--- src/rtl/rect_loop_sampler.sv ---
// rect_loop_sampler
//   Rectangle-loop (checkerboard swap) sampler for a binary ROWS x COLS matrix.
//   A run loads a matrix and then repeatedly draws two rows and two columns
//   from a Galois LFSR. Whenever the four selected corners form a
//   checkerboard, all four bits are inverted. This keeps every row sum and
//   every column sum unchanged. The run ends after the requested number of
//   swaps, or when the attempt limit is reached.
//
// Ports
//   i_clk        clock, rising edge
//   i_rst        asynchronous active-high reset
//   i_start      begin a run (sampled in IDLE only)
//   i_num_iter   required successful swaps (captured on start)
//   i_m_in       input matrix, row-major, bit r*COLS+c (captured on start)
//   i_seed_load  load the LFSR from i_seed (IDLE only)
//   i_seed       LFSR seed; zero is replaced by one
//   o_m_out      working matrix; final once o_done pulses, then held
//   o_busy       high in every state except IDLE
//   o_done       one-cycle pulse at run end
//   o_timeout    run ended on the attempt limit
//   o_swaps      successful swaps in the current/last run
//   o_attempts   draws evaluated in the current/last run
//
// state | meaning
// ------+------------------------------------------------------------
// IDLE  | waiting for start; seed load allowed
// PICK  | advance LFSR; the new LFSR value holds the r1/c1/r2/c2 draw
// CHECK | count the attempt, test validity and checkerboard pattern
// SWAP  | invert the four corners, count the swap
// FIN   | one-cycle done pulse, then back to IDLE

module rect_loop_sampler #(
  parameter int                ROWS      = 8,
  parameter int                COLS      = 8,
  parameter int                ITER_W    = 12,
  parameter int                ATT_W     = 20,
  parameter int                MAX_ATT   = 2**20-1,
  parameter int                LFSR_W    = 16,
  parameter logic [LFSR_W-1:0] LFSR_TAPS = 16'hB400
) (
  input  logic                 i_clk,
  input  logic                 i_rst,
  input  logic                 i_start,
  input  logic [ITER_W-1:0]    i_num_iter,
  input  logic [ROWS*COLS-1:0] i_m_in,
  input  logic                 i_seed_load,
  input  logic [LFSR_W-1:0]    i_seed,
  output logic [ROWS*COLS-1:0] o_m_out,
  output logic                 o_busy,
  output logic                 o_done,
  output logic                 o_timeout,
  output logic [ITER_W-1:0]    o_swaps,
  output logic [ATT_W-1:0]     o_attempts
);

  localparam int RW = (ROWS > 1) ? $clog2(ROWS) : 1;
  localparam int CW = (COLS > 1) ? $clog2(COLS) : 1;

  // One extra bit so the range compares below also work for power-of-two sizes.
  localparam logic [RW:0]       ROWS_L    = ROWS[RW:0];
  localparam logic [CW:0]       COLS_L    = COLS[CW:0];
  localparam logic [ATT_W-1:0]  MAX_ATT_L = MAX_ATT[ATT_W-1:0];
  localparam logic [LFSR_W-1:0] LFSR_ONE  = {{(LFSR_W-1){1'b0}}, 1'b1};

  typedef enum logic [2:0] {
    S_IDLE,
    S_PICK,
    S_CHECK,
    S_SWAP,
    S_FIN
  } state_t;

  state_t r_state;
  state_t w_state_nxt;

  logic [ROWS-1:0][COLS-1:0] r_m;
  logic [LFSR_W-1:0]         r_lfsr;
  logic [ITER_W-1:0]         r_num_iter;
  logic [ITER_W-1:0]         r_swaps;
  logic [ATT_W-1:0]          r_attempts;
  logic                      r_timeout;

  logic [LFSR_W-1:0] w_lfsr_step;
  logic [RW-1:0]     w_r1;
  logic [RW-1:0]     w_r2;
  logic [CW-1:0]     w_c1;
  logic [CW-1:0]     w_c2;
  logic              w_m11;
  logic              w_m12;
  logic              w_m21;
  logic              w_m22;
  logic              w_valid;
  logic              w_cb;
  logic              w_hit;
  logic [ATT_W-1:0]  w_att_inc;
  logic [ITER_W-1:0] w_swp_inc;
  logic              w_att_lim_chk;
  logic              w_att_lim_swp;
  logic              w_swp_done;
  logic              w_set_to;

  // Galois step: shift right, fold the taps back in when a one falls out.
  assign w_lfsr_step = (r_lfsr >> 1) ^ (r_lfsr[0] ? LFSR_TAPS : '0);

  // The LFSR does not move between PICK and SWAP, so the draw is read
  // straight from it instead of being copied into separate registers.
  assign w_r1 = r_lfsr[RW-1:0];
  assign w_c1 = r_lfsr[RW+CW-1:RW];
  assign w_r2 = r_lfsr[2*RW+CW-1:RW+CW];
  assign w_c2 = r_lfsr[2*RW+2*CW-1:2*RW+CW];

  assign w_m11 = r_m[w_r1][w_c1];
  assign w_m12 = r_m[w_r1][w_c2];
  assign w_m21 = r_m[w_r2][w_c1];
  assign w_m22 = r_m[w_r2][w_c2];

  // Corner reads above may be out of range for non power-of-two sizes;
  // w_valid masks those draws before the pattern test matters.
  assign w_valid = ({1'b0, w_r1} < ROWS_L) && ({1'b0, w_r2} < ROWS_L) &&
                   ({1'b0, w_c1} < COLS_L) && ({1'b0, w_c2} < COLS_L) &&
                   (w_r1 != w_r2) && (w_c1 != w_c2);
  assign w_cb    = (w_m11 == w_m22) && (w_m12 == w_m21) && (w_m11 != w_m12);
  assign w_hit   = w_valid && w_cb;

  assign w_att_inc     = r_attempts + 1'b1;
  assign w_swp_inc     = r_swaps + 1'b1;
  assign w_att_lim_chk = (w_att_inc == MAX_ATT_L);
  assign w_att_lim_swp = (r_attempts == MAX_ATT_L);
  assign w_swp_done    = (w_swp_inc == r_num_iter);

  always_ff @(posedge i_clk or posedge i_rst) begin
    if (i_rst) begin
      r_state <= S_IDLE;
    end else begin
      r_state <= w_state_nxt;
    end
  end

  always_comb begin
    w_state_nxt = r_state;
    w_set_to    = 1'b0;
    o_busy      = (r_state != S_IDLE);
    o_done      = (r_state == S_FIN);
    case (r_state)
      S_IDLE: begin
        if (i_start) begin
          w_state_nxt = (i_num_iter == '0) ? S_FIN : S_PICK;
        end
      end
      S_PICK: begin
        w_state_nxt = S_CHECK;
      end
      S_CHECK: begin
        if (w_hit) begin
          w_state_nxt = S_SWAP;
        end else if (w_att_lim_chk) begin
          w_state_nxt = S_FIN;
          w_set_to    = 1'b1;
        end else begin
          w_state_nxt = S_PICK;
        end
      end
      S_SWAP: begin
        if (w_swp_done) begin
          w_state_nxt = S_FIN;
        end else if (w_att_lim_swp) begin
          w_state_nxt = S_FIN;
          w_set_to    = 1'b1;
        end else begin
          w_state_nxt = S_PICK;
        end
      end
      S_FIN: begin
        w_state_nxt = S_IDLE;
      end
      default: begin
        w_state_nxt = S_IDLE;
      end
    endcase
  end

  always_ff @(posedge i_clk or posedge i_rst) begin
    if (i_rst) begin
      r_m        <= '0;
      r_lfsr     <= LFSR_ONE;
      r_num_iter <= '0;
      r_swaps    <= '0;
      r_attempts <= '0;
      r_timeout  <= 1'b0;
    end else begin
      case (r_state)
        S_IDLE: begin
          // Seed load and start in the same cycle: the run's first PICK
          // steps from the freshly loaded seed.
          if (i_seed_load) begin
            r_lfsr <= (i_seed == '0) ? LFSR_ONE : i_seed;
          end
          if (i_start) begin
            r_m        <= i_m_in;
            r_num_iter <= i_num_iter;
            r_swaps    <= '0;
            r_attempts <= '0;
            r_timeout  <= 1'b0;
          end
        end
        S_PICK: begin
          r_lfsr <= w_lfsr_step;
        end
        S_CHECK: begin
          r_attempts <= w_att_inc;
          if (w_set_to) begin
            r_timeout <= 1'b1;
          end
        end
        S_SWAP: begin
          r_m[w_r1][w_c1] <= ~w_m11;
          r_m[w_r1][w_c2] <= ~w_m12;
          r_m[w_r2][w_c1] <= ~w_m21;
          r_m[w_r2][w_c2] <= ~w_m22;
          r_swaps         <= w_swp_inc;
          if (w_set_to) begin
            r_timeout <= 1'b1;
          end
        end
        default: begin
        end
      endcase
    end
  end

  assign o_m_out    = r_m;
  assign o_swaps    = r_swaps;
  assign o_attempts = r_attempts;
  assign o_timeout  = r_timeout;

endmodule

--- config.mk ---
export PLATFORM = asap7
export DESIGN_NAME = rect_loop_sampler
export DESIGN_NICKNAME = d
export VERILOG_FILES = /design/src/rtl/rect_loop_sampler.sv
export SDC_FILE = /design/constraint.sdc
export NUM_CORES = 1
export LEC_CHECK = 0
export ABC_AREA = 1
export BUFFER_PORTS_ARGS = -buffer_cell BUFx2_ASAP7_75t_R
export CAP_MARGIN = 0
export CORE_ASPECT_RATIO = 0.9
export CORE_UTILIZATION = 65
export CORNER = TC
export CTS_CLUSTER_SIZE = 8
export DETAILED_ROUTE_END_ITERATION = 10
export HOLD_SLACK_MARGIN = 5.0
export PLACE_DENSITY = 0.93
export SYNTH_ARGS = -nofsm -noshare
export SYNTH_HDL_FRONTEND = slang
export SYNTH_SLANG_ARGS = --single-unit
--- constraint.sdc ---
# times in ps, capacitances in fF
create_clock -name i_clk -period 930 [get_ports i_clk]
set_clock_uncertainty 5 [all_clocks]
set_input_delay 46.5 -clock i_clk [delete_from_list [all_inputs] [get_ports i_clk]]
set_output_delay 46.5 -clock i_clk [all_outputs]
set_load 0.5 [all_outputs]
# Yosys cells after proc, flatten, opt, wreduce, memory -nomap -nowiden
# Cells that the tools add are included.
[totals] input_bits=96 ff_bits=128 n_memories=0 out_inout_bits=99 latch_bits=0 ram_bits=0 mem_bits_ro=0
[op_classes] multipliers=0 n_div=0 n_shift=0 eq_ne=15 addsub=2 n_reduce_logical=22 n_lt_le_gt_ge=8 n_mux=53 n_bitwise=5
[op_table] cell="bitwise mux 64 bit" n=4
[op_table] cell="one-hot mux 64 bit (2 select lines)" n=1
[op_table] cell="demux 8 bit (select 3 bit)" n=4
[op_table] cell="two-way mux 64 bit" n=1
[op_table] cell="binary-select mux 8 bit (select 3 bit)" n=2
[op_table] cell="two-way mux 16 bit" n=3
[op_table] cell="two-way mux 8 bit" n=6
[op_table] cell="== test 20 bit, second input constant" n=2
[op_table] cell="one-hot mux 20 bit (2 select lines)" n=1
[op_table] cell="one-hot mux 16 bit (2 select lines)" n=1
[op_table] cell="one-hot mux 12 bit (2 select lines)" n=1
[op_table] cell="adder 20 x 1 -> 20 bit, second input constant" n=1
[op_table] cell="two-way mux 20 bit" n=1
[op_table] cell="two-way mux 3 bit" n=6
[op_table] cell="zero test 16 bit" n=1
[op_table] cell="less-than comparator 3 x 4 -> 1 bit, second input constant" n=4
[op_table] cell="bitwise XOR 15 x 16 -> 16 bit" n=1
[op_table] cell="adder 12 x 1 -> 12 bit, second input constant" n=1
[op_table] cell="binary-select mux 1 bit (select 3 bit)" n=4
[op_table] cell="== test 12 bit" n=1
[op_table] cell=">= comparator 3 x 1 -> 1 bit, second input constant" n=4
[op_table] cell="zero test 12 bit" n=1
[op_table] cell="two-way mux 1 bit" n=12
[op_table] cell="two-way mux 12 bit" n=1
[op_table] cell="19 further kinds" n=41

# Logic depth before layout (Yosys ltp)
# Gate-level depths: netlist (run 1).
[depth] ltp_word=12 depth_mapped=17 depth_no_buf=15

# Worst setup path before layout (run 1)
# No wires, ideal clock.
[synth_path] path_type="reg-to-reg" start="reg r_lfsr[10]" end="reg r_m (netlist bit o_m_out[15])" stages_incl_launch_ff=13 path_buffers=2 arrival_time_ps=352.6 path_slack_ps=543.9 setup_time_ps=28.5 path_cell_list="DFFASRHQNx1 > INVx1 > AND3x1 > BUFx3 > INVx1 > NOR3x1 > NOR2x1 > NAND2x1 > NOR2x1 > BUFx2 > AOI21x1 > OAI21x1 > AOI22x1"
[synth_via] elab_chain_len=10
[synth_rtl] element="from (decl)" line_no="77" source="logic [LFSR_W-1:0] r_lfsr;"
[synth_rtl] element="from (signal assigned)" line_no="196" source="r_lfsr <= (i_seed == '0) ? LFSR_ONE : i_seed;"
[synth_rtl] element="from (signal assigned)" line_no="207" source="r_lfsr <= w_lfsr_step;"
[synth_rtl] element="less-than comparator 3 x 4 -> 1 bit (not written as such) or >= comparator 3 x 1 -> 1 bit (tied branches)" line_no="217, 219"
[synth_rtl] element="logical AND 1 bit (not written as such)" line_no="217, 219"
[synth_rtl] element="two-way mux 1 bit (not written as such)" line_no="217, 219"
[synth_rtl] element="demux 1 bit (select 3 bit)" line_no="217, 219"
[synth_rtl] element="two-way mux 8 bit (not written as such)" line_no="217" source="r_m[w_r1][w_c2] <= ~w_m12;"
[synth_rtl] element="demux 8 bit (select 3 bit)" line_no="217"
[synth_rtl] element="bitwise mux 64 bit" line_no="217"
[synth_rtl] element="bitwise mux 64 bit" line_no="218" source="r_m[w_r2][w_c1] <= ~w_m21;"
[synth_rtl] element="bitwise mux 64 bit *" line_no="219" source="r_m[w_r2][w_c2] <= ~w_m22;"
[synth_rtl] element="one-hot mux 64 bit (2 select lines) *" line_no="191" source="case (r_state)"
[synth_rtl] element="to (signal, indexed assignment)" line_no="217"
[synth_rtl] element="to (signal, indexed assignment)" line_no="218"
[synth_rtl] element="to (signal, indexed assignment)" line_no="219"
[synth_rtl] element="to (decl)" line_no="76" source="logic [ROWS-1:0][COLS-1:0] r_m;"
# Mark *: on every way between the ends. The rest lies on a longest branch, timed or not. The select of a mux whose other input is x is not followed.
# A chain may end at the register's enable or synchronous reset.

# Worst setup path after layout (run 1)
[layout_path] start="reg r_lfsr[0]" end="reg r_state[2]"
[layout_via] elab_chain_len=10
[layout_rtl] element="binary-select mux 8 bit (select 3 bit)" line_no="112, 113"
[layout_rtl] element="two-way mux 8 bit (not written as such)" line_no="112, 113"
[layout_rtl] element="binary-select mux 1 bit (select 3 bit), on equally long branches" line_no="112, 113"
[layout_rtl] element="two-way mux 1 bit, on equally long branches" line_no="112, 113"
[layout_rtl] element="== test 1 bit" line_no="122" source="assign w_cb = (w_m11 == w_m22) && (w_m12 == w_m21) && (w_m11 != w_m12);"
[layout_rtl] element="logical AND 1 bit (2 in series)" line_no="122"
[layout_rtl] element="logical AND 1 bit *" line_no="123" source="assign w_hit = w_valid && w_cb;"
[layout_rtl] element="two-way mux 3 bit *" line_no="154" source="if (w_hit) begin"
[layout_rtl] element="one-hot mux 3 bit (4 select lines) *" line_no="144" source="case (r_state)"
[layout_rtl] element="to (signal assigned)" line_no="135" source="r_state <= w_state_nxt;"
[layout_rtl] element="to (decl)" line_no="73" source="state_t r_state;"
# Marks and branches as above.

==> key figures, run 1 <==
Synthesis
  • Post-Synthesis Cells: ~2,400
  • Seq/Total Area, Yosys: 0.186
  • Netlist cell types: 39
  • Mean Syn Cell Area: roughly 0.11 µm²
  • #FFs+latches synth: ~130
  • Synth warn: 1
  • Mapped cell area: approximately 260 µm²

Clock network
  • Worst skew pair latency: roughly 90 ps
  • Max H-tree Level: 4
  • Clk slew on worst S/H paths: between 15 and 20 ps
  • Setup Buffers After CTS: 0
  • CTS root buf: BUFx4
  • CTS tree: done
  • CTS buffer count: 17
  • Clock Sinks: 128
  • CTS Buffer Depth: 2

STA
  • Unrepaired setup endpoints after global routing: no
  • Hold WS: 7.64 ps
  • Peak Freq: around 1300 MHz
  • Least-Margin Pin Slew: 303 ps
  • Worst slew margin: 0.0544
  • Post-route minimum period: roughly 750 ps
  • Setup TNS: 0 ps
  • Worst Setup Slack, final: ~180 ps
  • Final hold vios: 0
  • Pins Over Slew Limit: 0
  • Setup violators final: 0
  • Period utilization: 0.801

Cells and area
  • Nets: about 2,800
  • Area added between synthesis and finish: 9.98%
  • Commonest non-fill, non-tap cell in the layout: BUFx2
  • Fraction of layout cells with a size suffix above 1: 0.306
  • Most frequent cells in the layout: 360 x BUFx2, 322 x INVx1, 257 x AND2x2
  • Core Util, Final: 0.722
  • Fillers: approximately 1,600
  • Diode count: 0

Worst setup path
  • Critical-path maximum fanout: 63
  • Startpoint types: flip-flop
  • CP max stage cell: BUFx3
  • CP endpoint kind: flip-flop
  • Crit path arrival time: slightly above 800 ps
  • R2R Setup Slk: roughly 180 ps
  • Worst endpoint required time: 994 ps
  • CP top delay family: simple AND/OR/NAND/NOR gates
  • WS Path Type: reg2reg
  • Critical path buffer and inverter count: 4
  • Max incr delay on CP: around 90 ps
  • Crit-path cells: BUFx3 -> NOR2x1 -> INVx1 -> AOI21x1 -> OAI21x1 -> NAND3x1 -> NAND2x2 -> NOR2x2 -> NAND2x2 -> BUFx3 -> NOR2x1 -> NAND2x1 -> NAND2x2 -> NOR2x1 -> AOI21x1 -> AOI21x1 -> BUFx2

Placed design
  • HPWL Detailed: about 5500 µm
  • Global placement routability congestion: ~0.66
  • # port buffers: 194
  • Pre-CTS setup slack: between 200 and 300 ps

Floorplan
  • I/O pin cnt: a little under 200
  • Rows: 70
  • Core Area: between 300 and 400 µm²
  • Die area: just under 500 µm²
  • Die height: 21.0 µm
  • Initial Util: 0.657
  • Die span in x: roughly 23 µm

GRT
  • Gr ovfl total: 0
  • Vias in the first global route: about 22,000
  • Gr usage total: 0.195
  • First-pass GRT wire length: approximately 12,000 µm
  • Largest net degree at the start of global routing: between 90 and 100

Routing
  • First-pass DRT Iterations: 6
  • Vias per inst: 8.50
  • WL/cell: between 2 and 3 µm
  • Routed Antenna Nets: 0
  • Total routed wirelength: around 8000 µm
  • Number of DRC markers in iteration 0: roughly 640
  • DR DRC count: 0
  • Vias: ~24,000

Worst hold path
  • HP Class: in2reg

Power and ir drop
  • PwrDens: 7410 nW/µm²
  • LEAKAGE: between 200 and 250 nW
  • Max VDD drop: between 3 and 4 mV

Outcome
  • Status: completed

Job
  • Number of max-cap violations: 0
[routing by layer]
| layer | GRT usage | vias up | wire [µm] |
|---|---|---|---|
| M1 | - | 8459 | - |
| M2 | 0.391 | 12300 | 2010 |
| M3 | 0.403 | 3118 | 3890 |
| M4 | 0.0888 | 549 | 1650 |
| M5 | 0.0718 | 16 | 472 |
| M6 | 0.00116 | 6 | 14 |
| M7 | 0.000585 | - | 4 |
[worst paths after layout]
path,from,endpoint,cells past startpoint
worst max register to register,r_lfsr[0],r_state[2],17
worst max-delay path,r_lfsr[0],r_state[2],17
min in group asynchronous,i_rst,r_lfsr[12],4
worst min register to register,o_swaps[5],o_swaps[5],1
max in group asynchronous,i_rst,r_lfsr[0],5
worst min-delay path,i_m_in[13],o_m_out[13],5
[report_power, final]
group	internal [mW]	leakage [nW]	switching [mW]	total (mW)
registers	0.244	21.9	0.103	0.347
clock network	0.0935	7.02	0.0809	0.174
logic	0.519	208	1.09	1.61
[flip-flops by register name, summed over array words and instances, names as in the netlist]
register and flops:
r_state 3, o_m_out 64, r_num_iter 12, o_timeout 1
o_swaps 12, r_lfsr 16, o_attempts 20
[logic make-up (layout without fill, tap and decap cells)]
logic type / Yosys count / after routing / share of synthesized area
AO/OA/AOI/OAI: 740 / 740 / 0.320
XOR/XNOR: 28 / 28 / 0.0172
buffers and inverters: 510 / 745 / 0.122
flip-flops: 128 / 128 / 0.186
other: 1 / 128 / 0.000167
AND/OR/NAND/NOR: 972 / 972 / 0.356
[Yosys cell counts (all sizes together)]
library cell  number  share of area
INV              335          0.057
AND2             257          0.086
NOR2             247          0.084
AOI21            211          0.094
NAND2            182          0.063
BUF              175          0.064
OAI21            145          0.065
AO21             138          0.046
DFFASRHQN        128           0.19
AND3             120          0.040
OA21             109          0.043
AOI22             68          0.038
NAND3             54          0.033
OR3               54          0.018
AO32              47          0.021
NOR3              34          0.021
XOR2              23          0.014
OR4               15         0.0059
OAI22              8         0.0045
AO221              7         0.0039
AND4               5         0.0020
AOI221             5         0.0039
XNOR2              5         0.0031
OR5                4         0.0018
OA211              2        0.00089
TIEHI              1        0.00017
[worst min-delay path: stages]
cell     delay [ps]
BUFx2            15
BUFx2            17
INVx1             7
OA21x2           20
AOI21x1           9
[per-stage QoR]
stage	instances	cell area (µm²)	total power, mW
final	2881	287	2.13
after global placement	2685	270	1.85
after floorplan	2506	267	1.74
after CTS	2873	287	2.06
after detailed placement	2685	270	1.88
after global routing	2881	287	2.16
[layout make-up]
| cell class | count | area (µm²) | share of cell area |
|---|---|---|---|
| tap | 140 | 4.08 | 0.0142 |
| tie | 128 | 5.60 | 0.0195 |
| multi-input combinational | 1740 | 181 | 0.630 |
| inverter | 335 | 15.0 | 0.0522 |
| clock inverter | 10 | 1.15 | 0.00401 |
| sequential | 128 | 48.5 | 0.169 |
| clock buffer | 20 | 3.95 | 0.0137 |
| timing repair buffer | 380 | 28.1 | 0.0978 |
[repair_timing]
| action | CTS | global route |
|---|---|---|
| endpoints found under the hold margin | 162 | 8 |
| hold buffers | 158 | 8 |
| gates resized for setup | 0 | 0 |
Note: power is estimated with default switching activity, not from simulation.
==> run 2, diff against run 1 <==
Settings changed: ABC_AREA 1 to 0, CORE_UTILIZATION 65 to 53, PLACE_DENSITY 0.93 to 0.84.
Clock period 930 ps to 640 ps, I/O delays scaled along.
==> key figures, run 2 <==
STA
  • Period utilization: 0.897 (was 0.801)
  • Setup TNS: 0 ps (unchanged)
  • Least-Margin Pin Slew: 263 ps (was 303 ps)
  • Peak Freq: 1740 MHz (was 1340 MHz)
  • Unrepaired setup endpoints after global routing: no (unchanged)
  • Post-route minimum period: 574 ps (was 745 ps)
  • Pins Over Slew Limit: 0 (unchanged)
  • Final hold vios: 0 (unchanged)
  • Worst slew margin: 0.179 (was 0.0544)
  • Setup violators final: 0 (unchanged)

Worst setup path
  • FF-to-FF End: r_state[0] (was r_state[2])
  • Origin of the critical flop-to-flop path: r_lfsr[1] (was r_lfsr[0])
  • Worst Reg-to-Reg Cells: 9 (was 17)
  • R2R Setup Slk: 66 ps (was 185 ps)
  • Worst endpoint required time: 702 ps (was 994 ps)
  • WS Path Type: reg2reg (unchanged)
  • Critical-path maximum fanout: 19 (was 63)
  • CP endpoint kind: flip-flop (unchanged)
  • Startpoint types: flip-flop (unchanged)
  • Crit path arrival time: 636 ps (was 809 ps)
  • Crit path from: r_lfsr[1] (was r_lfsr[0])

Cells and area
  • Commonest non-fill, non-tap cell in the layout: BUFx2 (unchanged)
  • Diode count: 0 (unchanged)
  • Fraction of layout cells with a size suffix above 1: 0.452 (was 0.306)
  • Core Util, Final: 0.659 (was 0.722)
  • Area added between synthesis and finish: 21.6% (was 9.98%)
  • Nets: 1,996 (was 2,826)
  • Max reg flops: 64 (unchanged)
  • Most frequent cells in the layout: 410 x BUFx2, 161 x OA21x2, 158 x INVx1 (was 360 x BUFx2, 322 x INVx1, 257 x AND2x2)

Clock network
  • Post_cts resized: 0 (unchanged)
  • Worst skew pair latency: 88 ps (was 91 ps)
  • Clock Sinks: 128 (unchanged)
  • CTS buffer count: 17 (unchanged)
  • CTS Buffer Depth: 2 (unchanged)
  • CTS root buf: BUFx4 (unchanged)
  • Clk slew on worst S/H paths: 18 ps (was 16 ps)
  • CTS tree: done (unchanged)
  • Max H-tree Level: 4 (unchanged)

Routing
  • Total routed wirelength: 5920 µm (was 8040 µm)
  • Vias per inst: 8.81 (was 8.50)
  • Wire length on M2: 1570 µm (was 2010 µm)
  • First-pass DRT Iterations: 5 (was 6)
  • Routed Antenna Nets: 0 (unchanged)
  • Vias: 17,900 (was 24,500)
  • Routed wl M4: 1250 µm (was 1650 µm)
  • Number of DRC markers in iteration 0: 637 (unchanged)
  • WL/cell: 2.91 µm (was 2.79 µm)
  • DR DRC count: 0 (unchanged)
  • DR WL M3: 2740 µm (was 3890 µm)

Power and ir drop
  • Reg power frac: 0.220 (was 0.163)
  • PwrDens: 10,400 nW/µm² (was 7410 nW/µm²)
  • Max VDD drop: 4.88 mV (was 3.83 mV)
  • Part of the power in combinational logic: 0.668 (was 0.755)
  • LEAKAGE: 167 nW (was 237 nW)
  • Net Switching: 1.04 mW (was 1.27 mW)
  • Switching portion of total power: 0.479 (was 0.598)
  • P_int: 1.13 mW (was 0.856 mW)
  • Clock Power Share: 0.113 (was 0.082)

Floorplan
  • Die area: 399 µm² (was 486 µm²)
  • Core Area: 316 µm² (was 398 µm²)
  • Initial Util: 0.542 (was 0.657)
  • Die height: 19.1 µm (was 21.0 µm)
  • Die span in x: 21.0 µm (was 23.1 µm)
  • I/O pin cnt: 195 (unchanged)
  • Rows: 62 (was 70)

Synthesis
  • Top post-synthesis cells by count: 161 x OA21x2, 159 x INVx1, 128 x DFFASRHQNx1 (was 325 x INVx1, 257 x AND2x2, 239 x NOR2x1)
  • Mean Syn Cell Area: 0.119 µm² (was 0.110 µm²)
  • Synth top area cells: DFFASRHQNx1 28%, OA21x2 9.6%, AO21x1 6.3% (was DFFASRHQNx1 19%, AOI21x1 9.4%, AND2x2 8.6%)
  • Synth Flop Type: DFFASRHQNx1 (unchanged)
  • Seq/Total Area, Yosys: 0.283 (was 0.186)
  • Synth warn: 1 (unchanged)
  • Area fraction of the dominant cell type after synthesis: 0.283 (was 0.186)
  • Post-synthesis async set-or-reset flop share: 1.00 (unchanged)
  • Post-Synthesis Cells: 1,438 (was 2,379)
  • Netlist cell types: 45 (was 39)
  • #FFs+latches synth: 128 (unchanged)
  • Mapped cell area: 171 µm² (was 261 µm²)
  • Dominant cell by count in the synthesized netlist: OA21x2 (was INVx1)
  • Synth area leader: DFFASRHQNx1 (unchanged)

GRT
  • Gr usage total: 0.175 (was 0.195)
  • First-pass GRT wire length: 8690 µm (was 11,900 µm)
  • Largest net degree at the start of global routing: 81 (was 98)
  • Vias in the first global route: 15,800 (was 22,200)
  • Gr ovfl total: 0 (unchanged)

Worst hold path
  • Hold Path Stages: 4 (was 5)
  • HP Class: in2reg (unchanged)
  • Hold Startpoint: i_m_in[32] (was i_m_in[13])
  • Hold EP: o_m_out[32] (was o_m_out[13])

Outcome
  • Status: completed (unchanged)

Job
  • Number of max-cap violations: 0 (unchanged)

Placed design
  • HPWL Detailed: 4180 µm (was 5480 µm)
  • # port buffers: 194 (unchanged)
  • Global placement routability congestion: 0.766 (was 0.658)
==> run 2: cell count changes after synthesis, moves of 52 or more <==
| cell | before | now |
|---|---|---|
| OR2x2 | 0 | 67 |
| NOR2x1 | 239 | 30 |
| AND2x2 | 257 | 58 |
| OAI21x1 | 145 | 27 |
| INVx1 | 325 | 159 |
| OA21x2 | 109 | 161 |
| AOI21x1 | 211 | 11 |
| NAND3x1 | 54 | 0 |
| AOI22x1 | 68 | 1 |
| NAND2x1 | 171 | 77 |
==> run 2: worst max-delay path by stage <==
stage / to / slack [ps] / depth (start not counted)
after floorplan: r_lfsr[0] / 116 / 1
after detailed placement: r_state[0] / 102 / 9
after global placement: r_state[0] / 115 / 9
after CTS: r_state[0] / 95 / 9
after global routing: r_state[0] / 70 / 9
final: r_state[0] / 66 / 9
==> run 2: repair_timing <==
item | in CTS | in global routing
hold endpoints to repair | 144 | 0
hold buffers | 216 | 0
setup buffers | 0 | 0
==> run 2: final cells by class <==
type / instances / area, µm²
fill: 1723 / 108
multi-input combinational: 1037 / 107
sequential: 128 / 48.5
timing repair buffer: 424 / 31.2
inverter: 164 / 7.30
tie: 128 / 5.60
clock buffer: 20 / 3.92
tap: 124 / 3.62
clock inverter: 11 / 1.18
==> run 2: logic make-up (layout without fill, tap and decap cells) <==
kind of cell    count (synthesis)  in the layout  share of synthesized area
compound gates                506            506                      0.333
simple gates                  510            510                      0.272
other cells                     1            128                   0.000255
flops                         128            128                      0.283
xor+xnor                       21             21                     0.0197
buf+inv                       272            619                     0.0918
==> run 2: through the flow <==
step	worst slack [ps]	total power, mW	hold WS [ps]	area, µm²	std cells
floorplan	116	1.62	37.7	177	1565
global placement	115	1.81	55.2	188	1789
detailed placement	102	1.83	55.4	188	1789
CTS	95.3	2.12	5.97	208	2036
global route	70.3	2.21	5.34	208	2036
finish	65.7	2.18	7.52	208	2036
==> run 2: critical path, stage by stage (launching register included) <==
cell         delay (ps)
DFFASRHQNx1         126
NOR2x1               88
OA211x2              68
AO21x1               32
OR3x1                38
AND4x1               44
NAND2x1              29
AND4x1               49
OA31x2               38
OA33x2               26
==> run 2: routing by layer <==
metal / GRT usage / vias up / share of wire
M7: 0.00198 / - / 0.0010
M2: 0.372 / 9008 / 0.26
M4: 0.0830 / 427 / 0.21
M5: 0.0556 / 48 / 0.055
M6: 0 / 4 / 0.0057
M1: - / 6030 / -
M3: 0.346 / 2428 / 0.46
==> run 2: power groups by stage <==
stage | Sequential [mW] | Combinational, mW | Clock (mW)
floorplan | 0.426 | 1.19 | 0
global placement | 0.474 | 1.34 | 0
detailed placement | 0.476 | 1.35 | 0
CTS | 0.472 | 1.41 | 0.244
global route | 0.480 | 1.48 | 0.252
finish | 0.479 | 1.45 | 0.245
